===== config.mk =====
export PLATFORM = asap7
export DESIGN_NAME = uart_rx_deserializer
export DESIGN_NICKNAME = d
export VERILOG_FILES = /design/src/rtl/uart_pkg.sv /design/src/rtl/uart_rx_sampler.sv /design/src/rtl/uart_rx_deserializer.sv
export SDC_FILE = /design/constraint.sdc
export NUM_CORES = 1
export LEC_CHECK = 0
export ABC_AREA = 0
export BUFFER_PORTS_ARGS = -buffer_cell BUFx2_ASAP7_75t_R
export CORE_ASPECT_RATIO = 0.6
export CORE_UTILIZATION = 59
export CORNER = WC
export CTS_CLUSTER_SIZE = 20
export DETAILED_ROUTE_END_ITERATION = 7
export HOLD_SLACK_MARGIN = 6.0
export PLACE_DENSITY = 0.79
export SYNTH_ARGS = -nofsm -noshare
export SYNTH_HDL_FRONTEND = slang
export SYNTH_SLANG_ARGS = --single-unit

===== constraint.sdc =====
# times in ps, capacitances in fF
create_clock -name clk -period 525 [get_ports clk]
set_input_delay 105 -clock clk [delete_from_list [all_inputs] [get_ports clk]]
set_output_delay 105 -clock clk [all_outputs]
set_load 2 [all_outputs]

===== src/rtl/uart_pkg.sv =====
// Shared UART definitions: receive FSM encoding, default frame geometry, parity types.
package uart_pkg;

    typedef enum logic [2:0] {
        IDLE   = 3'd0,
        START  = 3'd1,
        DATA   = 3'd2,
        PARITY = 3'd3,
        STOP   = 3'd4
    } uart_state_e;

    localparam int unsigned DEF_WIDTH    = 8;
    localparam int unsigned DEF_PRESCALE = 8;

    localparam logic PAR_EVEN = 1'b0;
    localparam logic PAR_ODD  = 1'b1;

endpackage


===== src/rtl/uart_rx_sampler.sv =====
// Captures three mid-bit samples of the RX line and presents their majority vote,
// with a strobe marking the first tick at which the vote is settled.
module uart_rx_sampler #(
    parameter int unsigned PRESCALE = 8,
    parameter int unsigned CNT_W    = 3
) (
    input  logic             clk,
    input  logic             rst_n,
    input  logic             rx_i,
    input  logic [CNT_W-1:0] edge_cnt_i,
    input  logic             enable_i,
    output logic             voted_o,
    output logic             sample_done_o
);

    localparam logic [CNT_W-1:0] TAP0 = CNT_W'(PRESCALE/2 - 1);
    localparam logic [CNT_W-1:0] TAP1 = CNT_W'(PRESCALE/2);
    localparam logic [CNT_W-1:0] TAP2 = CNT_W'(PRESCALE/2 + 1);
    localparam logic [CNT_W-1:0] DONE = CNT_W'(PRESCALE/2 + 2);

    logic [2:0] smp_q, smp_d;

    always_comb begin
        smp_d = smp_q;
        if (enable_i) begin
            if (edge_cnt_i == TAP0) smp_d[0] = rx_i;
            if (edge_cnt_i == TAP1) smp_d[1] = rx_i;
            if (edge_cnt_i == TAP2) smp_d[2] = rx_i;
        end
    end

    always_ff @(posedge clk or negedge rst_n) begin
        if (!rst_n) smp_q <= '0;
        else        smp_q <= smp_d;
    end

    assign voted_o       = (smp_q[0] & smp_q[1]) | (smp_q[0] & smp_q[2]) | (smp_q[1] & smp_q[2]);
    assign sample_done_o = enable_i && (edge_cnt_i == DONE);

endmodule


===== src/rtl/uart_rx_deserializer.sv =====
// UART receiver: oversampled start detect, majority-voted bits, optional parity, stop check.
// Define UART_RX_SYNC_EN to pass RX_IN through a 2-flop synchronizer (adds 2 cycles latency).
module uart_rx_deserializer
    import uart_pkg::*;
#(
    parameter int unsigned WIDTH    = DEF_WIDTH,
    parameter int unsigned PRESCALE = DEF_PRESCALE
) (
    input  logic             clk,
    input  logic             rst,
    input  logic             RX_IN,
    input  logic             PAR_EN,
    input  logic             PAR_TYP,
    output logic [WIDTH-1:0] P_DATA,
    output logic             Data_Valid,
    output logic             par_err,
    output logic             stp_err
);

    localparam int unsigned CNT_W = $clog2(PRESCALE);
    localparam int unsigned BIT_W = (WIDTH > 1) ? $clog2(WIDTH) : 1;
    localparam logic [CNT_W-1:0] CNT_LAST = CNT_W'(PRESCALE - 1);
    localparam logic [BIT_W-1:0] BIT_LAST = BIT_W'(WIDTH - 1);

    logic rx_s;

`ifdef UART_RX_SYNC_EN
    logic [1:0] sync_q;
    always_ff @(posedge clk or negedge rst) begin
        if (!rst) sync_q <= '1;
        else      sync_q <= {sync_q[0], RX_IN};
    end
    assign rx_s = sync_q[1];
`else
    assign rx_s = RX_IN;
`endif

    uart_state_e      state_q, state_d;
    logic [CNT_W-1:0] edge_cnt_q, edge_cnt_d;
    logic [BIT_W-1:0] bit_cnt_q, bit_cnt_d;
    logic [WIDTH-1:0] shift_q, shift_d;
    logic             par_en_q, par_en_d;
    logic             par_typ_q, par_typ_d;
    logic             par_bad_q, par_bad_d;
    logic             arm_q, arm_d;
    logic             fin_ok_q, fin_ok_d;
    logic             fin_perr_q, fin_perr_d;
    logic             fin_serr_q, fin_serr_d;
    logic [WIDTH-1:0] pdata_q, pdata_d;
    logic             dv_q, dv_d;
    logic             perr_q, perr_d;
    logic             serr_q, serr_d;

    logic voted;
    logic sample_done;
    logic edge_wrap;

    uart_rx_sampler #(
        .PRESCALE (PRESCALE),
        .CNT_W    (CNT_W)
    ) u_sampler (
        .clk           (clk),
        .rst_n         (rst),
        .rx_i          (rx_s),
        .edge_cnt_i    (edge_cnt_q),
        .enable_i      (state_q != IDLE),
        .voted_o       (voted),
        .sample_done_o (sample_done)
    );

    assign edge_wrap = (edge_cnt_q == CNT_LAST);

    always_comb begin
        state_d    = state_q;
        edge_cnt_d = edge_cnt_q;
        bit_cnt_d  = bit_cnt_q;
        shift_d    = shift_q;
        par_en_d   = par_en_q;
        par_typ_d  = par_typ_q;
        par_bad_d  = par_bad_q;
        arm_d      = arm_q;
        fin_ok_d   = 1'b0;
        fin_perr_d = 1'b0;
        fin_serr_d = 1'b0;
        // Frame verdict is staged one cycle so outputs land a full frame after start detect.
        dv_d    = fin_ok_q;
        perr_d  = fin_perr_q;
        serr_d  = fin_serr_q;
        pdata_d = fin_ok_q ? shift_q : pdata_q;

        if (state_q != IDLE) begin
            edge_cnt_d = edge_wrap ? '0 : edge_cnt_q + 1'b1;
        end

        case (state_q)
            IDLE: begin
                edge_cnt_d = '0;
                if (!arm_q) begin
                    if (rx_s) arm_d = 1'b1;
                end else if (!rx_s) begin
                    // The detecting cycle is tick 0 of the start bit.
                    state_d    = START;
                    edge_cnt_d = CNT_W'(1);
                    bit_cnt_d  = '0;
                    par_en_d   = PAR_EN;
                    par_typ_d  = PAR_TYP;
                    par_bad_d  = 1'b0;
                end
            end
            START: begin
                if (sample_done && voted) begin
                    state_d    = IDLE;
                    edge_cnt_d = '0;
                end else if (edge_wrap) begin
                    state_d = DATA;
                end
            end
            DATA: begin
                if (sample_done) shift_d = {voted, shift_q[WIDTH-1:1]};
                if (edge_wrap) begin
                    if (bit_cnt_q == BIT_LAST) begin
                        bit_cnt_d = '0;
                        state_d   = par_en_q ? PARITY : STOP;
                    end else begin
                        bit_cnt_d = bit_cnt_q + 1'b1;
                    end
                end
            end
            PARITY: begin
                if (sample_done) par_bad_d = voted ^ (^shift_q) ^ par_typ_q;
                if (edge_wrap)   state_d = STOP;
            end
            STOP: begin
                if (edge_wrap) begin
                    state_d    = IDLE;
                    fin_ok_d   = voted & ~par_bad_q;
                    fin_perr_d = par_bad_q;
                    fin_serr_d = ~voted;
                    // A low stop bit disarms detection until the line returns high.
                    if (!voted) arm_d = 1'b0;
                end
            end
            default: begin
                state_d    = IDLE;
                edge_cnt_d = '0;
            end
        endcase
    end

    always_ff @(posedge clk or negedge rst) begin
        if (!rst) begin
            state_q    <= IDLE;
            edge_cnt_q <= '0;
            bit_cnt_q  <= '0;
            shift_q    <= '0;
            par_en_q   <= 1'b0;
            par_typ_q  <= 1'b0;
            par_bad_q  <= 1'b0;
            arm_q      <= 1'b1;
            fin_ok_q   <= 1'b0;
            fin_perr_q <= 1'b0;
            fin_serr_q <= 1'b0;
            pdata_q    <= '0;
            dv_q       <= 1'b0;
            perr_q     <= 1'b0;
            serr_q     <= 1'b0;
        end else begin
            state_q    <= state_d;
            edge_cnt_q <= edge_cnt_d;
            bit_cnt_q  <= bit_cnt_d;
            shift_q    <= shift_d;
            par_en_q   <= par_en_d;
            par_typ_q  <= par_typ_d;
            par_bad_q  <= par_bad_d;
            arm_q      <= arm_d;
            fin_ok_q   <= fin_ok_d;
            fin_perr_q <= fin_perr_d;
            fin_serr_q <= fin_serr_d;
            pdata_q    <= pdata_d;
            dv_q       <= dv_d;
            perr_q     <= perr_d;
            serr_q     <= serr_d;
        end
    end

    assign P_DATA     = pdata_q;
    assign Data_Valid = dv_q;
    assign par_err    = perr_q;
    assign stp_err    = serr_q;

endmodule


==> impl_results.md, run 1 <==
* Status: finished clean
* Initial Utilization at 62.3%
* Cell taking the most area after synthesis: DFFASRHQNx1
* Crit path from: state_q[1]
* Routing usage on M2 at 18.6%
* Clk sink count at 38
* Reg2reg end: state_q[0]
* Latest clock arrival within the worst-skew pair at 79 ps
* Register area share after synthesis at 50.6%
* Leakage power total at 328 nW
* Average wire per standard cell at 1.57 um
* Synth Cell Area at 28.5 sq um
* DP Cell Count at 274
* CTS clock-pin slew for the worst setup and hold paths at 55 ps
* Worst Skew at 8.73 ps
* GRT M3 Usage at 12.9%
* CTS Buf Count at 5
* Least-Margin Pin Slew at 256 ps
* Setup CP Type: reg2reg
* Gr usage total at 7.31%
* Worst min-delay path class: in2reg
* Busiest metal layer after global routing: M2
* Place WS at 104 ps
* CTS hold repair buffers at 0
* Nets at 248
* Post-CTS Setup Inserts at 0
* Max-slew headroom at 20.1%
* Final worst setup slack at 90.3 ps
* H-Tree Depth at 2
* Max-slew violations at 0
* Synth Register Bits at 38
* Die height at 7.38 um
* Chip width at 11.0 um
* Post-CTS sizing at 0
* Setup violators final at 0
* Post-DR vias/cell at 6.30
* Setup TNS at 0 ps
* Most frequent cell after synthesis: DFFASRHQNx1
* Async SR Flop Fraction at 100%
* Clock Path Buffers at 2
* Number of global-route vias before repair at 1596
* DRC at 0
* Final non-filler cell total at 282
* Synth Instances at 189
* Pre-antenna DRT Iters at 2
* P&R area growth vs syn at 14.4%
* Mapped Avg Cell Area at 0.151 sq um
* Fraction of layout cells with a size suffix above 1 at 32.0%
* Reg2Reg Depth at 5
* Root buf cell: BUFx2
* DP HPWL at 343 um
* CP endpoint kind: flip-flop
* Total grt overflow at 0
* Top cells by area, synth: DFFASRHQNx1 (51%), OA21x2 (7.5%), NAND2x1 (5.5%)
* Synth Flop Type: DFFASRHQNx1
* Core area at 45.7 sq um
* ANT nets after route at 0
* Die area at 81.0 sq um
* CP Max Fanout at 8
* Routing usage on M4 at 2.94%
* FP Rows at 19
* PD cells at 7700 mW/mm^2
* Reg2reg setup slack at 90 ps
* Post-synth top cells: DFFASRHQNx1 (38), INVx1 (26), OA21x2 (21)
* Worst Setup EP: state_q[0]
* RSZ-0062 raised after global routing: false
* FMAX at 2.30 GHz
* Startpoint types: flip-flop
* Number of max-cap violations at 0
* Largest net degree at the start of global routing at 39
* Port bufs at 15
* Critical R2R Launch: state_q[1]
* Tot Pwr at 0.000251 W
* Synth warn at 1
* CP arrival at 486 ps
* Fin. Hold Viols at 0
* WP data required at 577 ps
* GPL Wtd Cong at 0.541
* Post-Route WL at 443 um
* CTS tree: built
* Boundary Pins at 16
* Finished Core Util at 71.3%
* Via count at 1778
* VDD IR-drop max at 2.67 mV
* Post-synth cell types at 27
* Period utilisation layout at 82.8%
* Post-synth top area share at 50.6%
* Antenna Cells at 0
* Drt first-iter violations at 31
* Minimum clock period at 435 ps
* First-pass GRT wire length at 746 um
==> cells by family after synthesis <==
kind of cell               share of synthesized area, %
xor gates and xnor gates                           5.63
adders and majority gates                         0.921
DFF                                                50.6
other                                             0.154
and+or+nand+nor                                    17.3
AOI/OAI and AO/OA                                  18.9
buffers and inverters                              6.50
==> layout make-up <==
cell class	count	area (sq um)
well taps	38	1.11
repair buffers	17	1.24
multi-input cells	117	12.2
clock buffers	7	0.773
tie cells	38	1.66
clock inverters	1	0.0729
inverters	26	1.14
flip-flops and latches	38	14.4
fillers	238	13.1
==> critical path: stages (launching register included) <==
cell,delay (ps)
DFFASRHQNx1,143
AND3x1,43
OR5x1,87
OA221x2,68
OR2x2,46
OAI21x1,19
==> layout by cell type, fill, tap and decap left out <==
cell	count
OR4x2	2
BUFx10	2
INVx3	1
AO21x1	10
AOI21x1	7
OR3x1	4
OAI22x1	1
INVx1	26
OR4x1	1
OA221x2	1
AND4x1	2
TIEHIx1	38
XOR2x2	1
NAND2x1	18
OA21x2	21
XNOR2x2	9
OR5x1	1
AND3x1	6
AND2x2	10
BUFx2	22
MAJx2	2
DFFASRHQNx1	38
OR2x2	4
NOR2x1	7
OAI21x1	7
OA211x2	3
==> per-stage QoR <==
| stage | area (sq um) | hold WS, ps |
|---|---|---|
| 2_1_floorplan | 30.1 | 62.2 |
| 3_3_place_gp | 31.7 | 67.3 |
| 3_5_place_dp | 31.7 | 68.3 |
| 4_1_cts | 32.6 | 46.6 |
| 5_1_grt | 32.6 | 41.3 |
| 6_report | 32.6 | 49.0 |
==> worst min-delay path by stage <==
| stage | start | endpoint | slack (ps) | cells past startpoint |
|---|---|---|---|---|
| final | PAR_TYP | par_typ_q | 49 | 2 |
| after global routing | PAR_TYP | par_typ_q | 41 | 2 |
| after CTS | PAR_TYP | par_typ_q | 47 | 2 |
| after detailed placement | fin_serr_q | stp_err | 68 | 1 |
| after global placement | fin_serr_q | stp_err | 67 | 1 |
| after floorplan | rst | arm_q | 62 | 0 |
==> routing by layer <==
metal | part of all wire, % | wire [um]
M2 | 40 | 178
M6 | 0 | 0
M5 | 1.8 | 8
M7 | 0 | 0
M4 | 13 | 58
M3 | 45 | 198
==> sequential cells by signal, summed over array words and instances (netlist names), 3 cells and up <==
register         cells
bit_cnt_q            3
shift_q              8
edge_cnt_q           3
u_sampler.smp_q      3
P_DATA               8
state_q              3
==> power breakdown <==
| group | leakage [nW] | internal (W) | switching [W] | total (W) |
|---|---|---|---|---|
| clock network | 14.3 | 0.0000208 | 0.0000218 | 0.0000426 |
| registers | 74.7 | 0.0000676 | 0.0000181 | 0.0000858 |
| logic | 239 | 0.0000671 | 0.0000551 | 0.000122 |
(Power assumes the default switching activity.)
==> run 2: changes to the inputs <==
- ABC_AREA: 0 -> 1
- clock period: 525 -> 450 ps (I/O delays scaled with it)
==> run 2 against run 1 <==
Effect of this change:
- global-route usage rose by 0.22 points
- area after synthesis is 4.5% higher
- utilization down 1.9 points
- die area grew 3.4%
- synthesized cell count is 9.5% higher
- design area rose by 4.9%
- flip-flop and latch count is the same
- largest cell class unchanged
==> impl_results.md, run 2 <==
* Synth Instances at 207 (was 189)
* P&R area growth vs syn at 14.8% (was 14.4%)
* Gr usage total at 7.53% (was 7.31%)
* Commonest non-fill, non-tap cells in the layout: DFFASRHQNx1 (38), TIEHIx1 (38), INVx1 (35) (was DFFASRHQNx1 (38), TIEHIx1 (38), INVx1 (26), BUFx2 (22), OA21x2 (21))
* Synth Flop Type: DFFASRHQNx1 (unchanged)
* Latest clock arrival within the worst-skew pair at 80 ps (was 79 ps)
* Leakage power total at 333 nW (was 328 nW)
* First-pass GRT wire length at 791 um (was 746 um)
* Post-synth top area share at 48.4% (was 50.6%)
* FP Rows at 20 (was 19)
* H-Tree Depth at 2 (unchanged)
* Setup violators final at 0 (unchanged)
* Register area share after synthesis at 48.4% (was 50.6%)
* CTS clock-pin slew for the worst setup and hold paths at 56 ps (was 55 ps)
* Synth Register Bits at 38 (unchanged)
* Minimum clock period at 414 ps (was 435 ps)
* Max-slew headroom at 28.3% (was 20.1%)
* Setup TNS at 0 ps (unchanged)
* DP HPWL at 372 um (was 343 um)
* CP endpoint kind: flip-flop (unchanged)
* VDD IR-drop max at 2.97 mV (was 2.67 mV)
* Synth Cell Area at 29.8 sq um (was 28.5 sq um)
* WP buf/inv at 1 (was 0)
* Fraction of layout cells with a size suffix above 1 at 21.2% (was 32.0%)
* CTS hold repair buffers at 0 (unchanged)
* Register area at 14.4 sq um (unchanged)
* GPL Wtd Cong at 0.546 (was 0.541)
* CP Max Fanout at 12 (was 8)
* Die area at 83.8 sq um (was 81.0 sq um)
* Nets at 268 (was 248)
* Number of max-cap violations at 0 (unchanged)
* Fin. Hold Viols at 0 (unchanged)
* Status: finished clean (unchanged)
* CP top delay family: simple AND/OR/NAND/NOR gates (unchanged)
* Post-synth cell types at 27 (unchanged)
* Multi-input gate area at 13.3 sq um (was 12.2 sq um)
* Pre-antenna DRT Iters at 3 (was 2)
* Worst min-delay path class: in2async (was in2reg)
* Cell chain of the critical path: INVx3 > AND3x2 > NAND2x1 > NAND2x1 > OA21x2 (was AND3x1 > OR5x1 > OA221x2 > OR2x2 > OAI21x1)
* Initial Utilization at 60.4% (was 62.3%)
* CTS tree: built (unchanged)
* Worst Skew at 8.88 ps (was 8.73 ps)
* Total grt overflow at 0 (unchanged)
* Max-slew violations at 0 (unchanged)
* Top cells by area, synth: DFFASRHQNx1 (48%), AO21x1 (6.2%), NOR2x1 (6.2%) (was DFFASRHQNx1 (51%), OA21x2 (7.5%), NAND2x1 (5.5%))
* Die height at 7.50 um (was 7.38 um)
* WP data required at 502 ps (was 577 ps)
* Fill count at 266 (was 238)
* Core area at 49.3 sq um (was 45.7 sq um)
* Average wire per standard cell at 1.55 um (was 1.57 um)
* Via count at 1875 (was 1778)
* Mapped Avg Cell Area at 0.144 sq um (was 0.151 sq um)
* CTS Buf Count at 5 (unchanged)
* Largest net degree at the start of global routing at 29 (was 39)
* Least-Margin Pin Slew at 229 ps (was 256 ps)
* Async SR Flop Fraction at 100% (unchanged)
* Critical R2R Launch: state_q[1] (unchanged)
* CP arrival at 466 ps (was 486 ps)
* Drt first-iter violations at 54 (was 31)
* Clk sink count at 38 (unchanged)
* DRC at 0 (unchanged)
* Chip width at 11.2 um (was 11.0 um)
* Post-CTS sizing at 0 (unchanged)
* Synth warn at 1 (unchanged)
* FMAX at 2.41 GHz (was 2.30 GHz)
* Most frequent cell after synthesis: DFFASRHQNx1 (unchanged)
* Critical path's most frequent cell: NAND2x1
* Post-CTS Setup Inserts at 0 (unchanged)
* Tot Pwr at 0.000251 W (about the same)
* PD cells at 7330 mW/mm^2 (was 7700 mW/mm^2)
* Crit path from: state_q[1] (unchanged)
* Port bufs at 15 (unchanged)
* Post-Route WL at 471 um (was 443 um)
* Number of global-route vias before repair at 1696 (was 1596)
* Post-synth top cells: DFFASRHQNx1 (38), INVx1 (35), AO21x1 (21), NOR2x1 (21), NAND2x1 (20) (was DFFASRHQNx1 (38), INVx1 (26), OA21x2 (21))
* Startpoint types: flip-flop (unchanged)
* CP max stage delay at 146 ps (was 143 ps)
* Boundary Pins at 16 (unchanged)
* Post-DR vias/cell at 6.17 (was 6.30)
* RSZ-0062 raised after global routing: false (unchanged)
* Cell taking the most area after synthesis: DFFASRHQNx1 (unchanged)
* Slowest stage cell, crit path: DFFASRHQNx1 (unchanged)
* Setup CP Type: reg2reg (unchanged)
* Antenna Cells at 0 (unchanged)
* Root buf cell: BUFx2 (unchanged)
* Clock Path Buffers at 2 (unchanged)
* Period utilisation layout at 92.0% (was 82.8%)
* ANT nets after route at 0 (unchanged)
-- run 2: cell count changes after synthesis, moves of 7 or more --
cell and change:
INVx1 +9, AO21x1 +11, XOR2x2 +9, XNOR2x2 -9, NOR2x1 +14, OA21x2 -13, OAI21x1 +7, AND2x2 -7
-- run 2: layer usage --
metal  global-route usage (%)  routed length [um]  up-vias
M2                       20.0                 194      997
M5                       1.76                  10        0
M4                       3.65                  72       19
M7                          0                   0        -
M1                          -                   -      720
M3                       12.3                 193      139
M6                          0                   0        0
-- run 2: cells by family (layout without fill, tap and decap cells) --
group	after synthesis	after routing	share of synthesized area, %
buf+inv	41	61	6.91
flops	38	38	48.4
simple gates	70	70	23.2
other cells	1	38	0.147
xor+xnor	10	10	5.39
compound gates	47	47	16.0
-- run 2: worst reg2reg max path, stage by stage (launching register included) --
cell and delay (ps):
DFFASRHQNx1 146, INVx3 26, AND3x2 72, NAND2x1 74, NAND2x1 35, OA21x2 36
-- run 2: path summary, 6_finish.rpt --
path / depth (start not counted) / slack [ps] / endpoint
worst max-delay path: 5 / 36 / shift_q[6]
worst min-delay path: 1 / 30 / Data_Valid
worst max register to register: 5 / 36 / shift_q[6]
worst min register to register: 1 / 67 / stp_err
min in group clk: 2 / 33 / par_en_q
max in group asynchronous: 2 / 290 / edge_cnt_q[2]
-- run 2: final cells by class --
class | instances | area share, %
clock buffer | 7 | 2.18
tap | 40 | 3.41
multi-input combinational | 127 | 38.8
timing repair buffer | 17 | 3.67
inverter | 36 | 4.69
clock inverter | 1 | 0.256
sequential | 38 | 42.2
tie | 38 | 4.86
-- run 2: power by group --
| part | internal [W] | switching, W |
|---|---|---|
| clock | 0.0000229 | 0.0000254 |
| combinational | 0.0000489 | 0.0000725 |
| sequential | 0.0000676 | 0.0000127 |
-- run 2: stage by stage --
step	utilization, %	instance area (sq um)	instances	hold WS [ps]	setup slack, ps
floorplan	-	31.4	244	47.2	66.9
global placement	67.7	33.3	296	67.4	51.0
detailed placement	67.7	33.3	296	68.5	41.2
CTS	69.3	34.2	304	30.4	37.1
global route	69.3	34.2	304	26.4	19.8
finish	69.3	34.2	304	30.4	35.9
==> run 3: changes to the inputs <==
- CORE_UTILIZATION: 59 -> 45
- PLACE_DENSITY: 0.79 -> 0.63
==> run 3 against run 2 <==
Effect of this change:
- fmax decreased by 0.72%
- first-iteration DRC count increased by 26%
- critical path depth unchanged
- flip-flop and latch count unchanged
- non-clock buffer count increased by 1
- routed wire length increased by 2.3%
- clock skew decreased by 1.8 ps
- total power increased by 0.48%
- largest cell class unchanged
- highest routed layer unchanged
==> impl_results.md, run 3 (same netlist as run 2, synthesis figures left out) <==
* Status: finished clean (unchanged)
* PD cells at 7320 mW/mm^2 (was 7330 mW/mm^2)
* Critical R2R Launch: state_q[1] (unchanged)
* CTS Buf Count at 5 (unchanged)
* Setup violators final at 0 (unchanged)
* Internal Power at 0.000141 W (was 0.000139 W)
* Clock Path Buffers at 2 (unchanged)
* Antenna Cells at 0 (unchanged)
* Boundary Pins at 16 (unchanged)
* Nets at 269 (was 268)
* Die height at 8.30 um (was 7.50 um)
* FP Rows at 23 (was 20)
* Pre-antenna DRT Iters at 2 (was 3)
* FMAX at 2.40 GHz (was 2.41 GHz)
* CP Max Fanout at 12 (unchanged)
* Post-DR vias/cell at 6.15 (was 6.17)
* Fin. Hold Viols at 0 (unchanged)
* CTS tree: built (unchanged)
* Worst min-delay path class: in2async (unchanged)
* Core area at 64.7 sq um (was 49.3 sq um)
* Fraction of layout cells with a size suffix above 1 at 21.2% (unchanged)
* CTS clock-pin slew for the worst setup and hold paths at 54 ps (was 56 ps)
* Root buf cell: BUFx2 (unchanged)
* Gr usage total at 6.25% (was 7.53%)
* Max-slew headroom at 28.7% (was 28.3%)
* Number of max-cap violations at 0 (unchanged)
* Seq pwr share at 32.1% (about the same)
* Post-CTS Setup Inserts at 0 (unchanged)
* Drt first-iter violations at 68 (was 54)
* VDD IR-drop max at 2.53 mV (was 2.97 mV)
* Setup TNS at 0 ps (unchanged)
* Logic pwr share at 48.8% (was 48.6%)
* H-Tree Depth at 2 (unchanged)
* Multi-input gate area at 13.3 sq um (unchanged)
* Fill count at 337 (was 266)
* Commonest non-fill, non-tap cells in the layout: DFFASRHQNx1 (38), TIEHIx1 (38), INVx1 (35), BUFx2 (22) (was DFFASRHQNx1 (38), TIEHIx1 (38), INVx1 (35))
* Switching power total at 0.000111 W (about the same)
* Port bufs at 15 (unchanged)
* Least-Margin Pin Slew at 228 ps (was 229 ps)
* CP endpoint kind: flip-flop (unchanged)
* Reg2reg end: shift_q[6] (unchanged)
* Period utilisation layout at 92.7% (was 92.0%)
* Register area at 14.4 sq um (unchanged)
* Reg2Reg Depth at 5 (unchanged)
* Number of global-route vias before repair at 1648 (was 1696)
* Largest net degree at the start of global routing at 25 (was 29)
* Switching share of total power at 43.9% (was 44.2%)
* Clk sink count at 38 (unchanged)
* Total grt overflow at 0 (unchanged)
* Final non-filler cell total at 310 (was 304)
* Initial Utilization at 46.0% (was 60.4%)
* P&R area growth vs syn at 15.6% (was 14.8%)
* Average wire per standard cell at 1.55 um (about the same)
* Leakage power total at 334 nW (was 333 nW)
* RSZ-0062 raised after global routing: false (unchanged)
* GPL Wtd Cong at 0.533 (was 0.546)
* Latest clock arrival within the worst-skew pair at 77 ps (was 80 ps)
* Startpoint types: flip-flop (unchanged)
* DP Cell Count at 303 (was 296)
* First-pass GRT wire length at 809 um (was 791 um)
* Reg2reg setup slack at 33 ps (was 36 ps)
* Clock share of power at 19.1% (was 19.3%)
* Chip width at 12.5 um (was 11.2 um)
* Finished Core Util at 53.1% (was 69.3%)
* Worst Skew at 7.04 ps (was 8.88 ps)
* Via count at 1906 (was 1875)
* CTS hold repair buffers at 0 (unchanged)
* Post-Route WL at 482 um (was 471 um)
* WP data required at 502 ps (about the same)
* DP HPWL at 365 um (was 372 um)
* Post-CTS sizing at 0 (unchanged)
* Setup CP Type: reg2reg (unchanged)
* CP arrival at 470 ps (was 466 ps)
* ANT nets after route at 0 (unchanged)
* WHS at 25.9 ps (was 30.4 ps)
* Max-slew violations at 0 (unchanged)
* Die area at 104 sq um (was 83.8 sq um)
* Minimum clock period at 417 ps (was 414 ps)
* DRC at 0 (unchanged)
==> run 3: worst max path at each step <==
| stage | cells past startpoint | endpoint | startpoint |
|---|---|---|---|
| after floorplan | 7 | shift_q[6] | state_q[1] |
| after global placement | 5 | shift_q[0] | state_q[1] |
| after detailed placement | 5 | shift_q[0] | state_q[1] |
| after CTS | 5 | shift_q[6] | state_q[1] |
| after global routing | 5 | shift_q[6] | state_q[1] |
| final | 5 | shift_q[6] | state_q[1] |
==> run 3: area by class of cell <==
type,count,area share [%]
repair buffers,18,3.94
inverters,36,4.66
flip-flops and latches,38,41.9
tie cells,38,4.83
multi-input cells,127,38.5
well taps,46,3.90
clock buffers,7,2.25
==> run 3: metal layers <==
layer / share of wire (%) / up-vias / wire length [um] / global-route usage, %
M1: - / 721 / - / -
M2: 48 / 1069 / 231 / 17.5
M3: 39 / 105 / 190 / 9.94
M4: 11 / 11 / 53 / 2.56
M5: 1.2 / 0 / 6 / 0.998
M6: 0 / 0 / 0 / 0
M7: 0 / - / 0 / 0
==> run 3: critical path, cell delays in order, from the launching register on <==
cell and delay [ps]:
DFFASRHQNx1 145, INVx3 27, AND3x2 73, NAND2x1 74
NAND2x1 34, OA21x2 36
==> run 3: power by group through the flow <==
stage | clock (W) | sequential, W | combinational, W
after global routing | 0.0000510 | 0.0000817 | 0.000129
final | 0.0000481 | 0.0000809 | 0.000123
after detailed placement | 0 | 0.0000824 | 0.000122
after floorplan | 0 | 0.0000813 | 0.000108
after CTS | 0.0000489 | 0.0000806 | 0.000123
after global placement | 0 | 0.0000824 | 0.000122
==> run 3: stage by stage <==
stage | instance area [sq um] | setup slack (ps) | total power (W)
CTS | 34.4 | 35.9 | 0.000253
global placement | 33.6 | 49.3 | 0.000204
global route | 34.4 | 21.3 | 0.000262
detailed placement | 33.6 | 41.7 | 0.000204
floorplan | 31.4 | 66.9 | 0.000189
finish | 34.4 | 32.9 | 0.000252
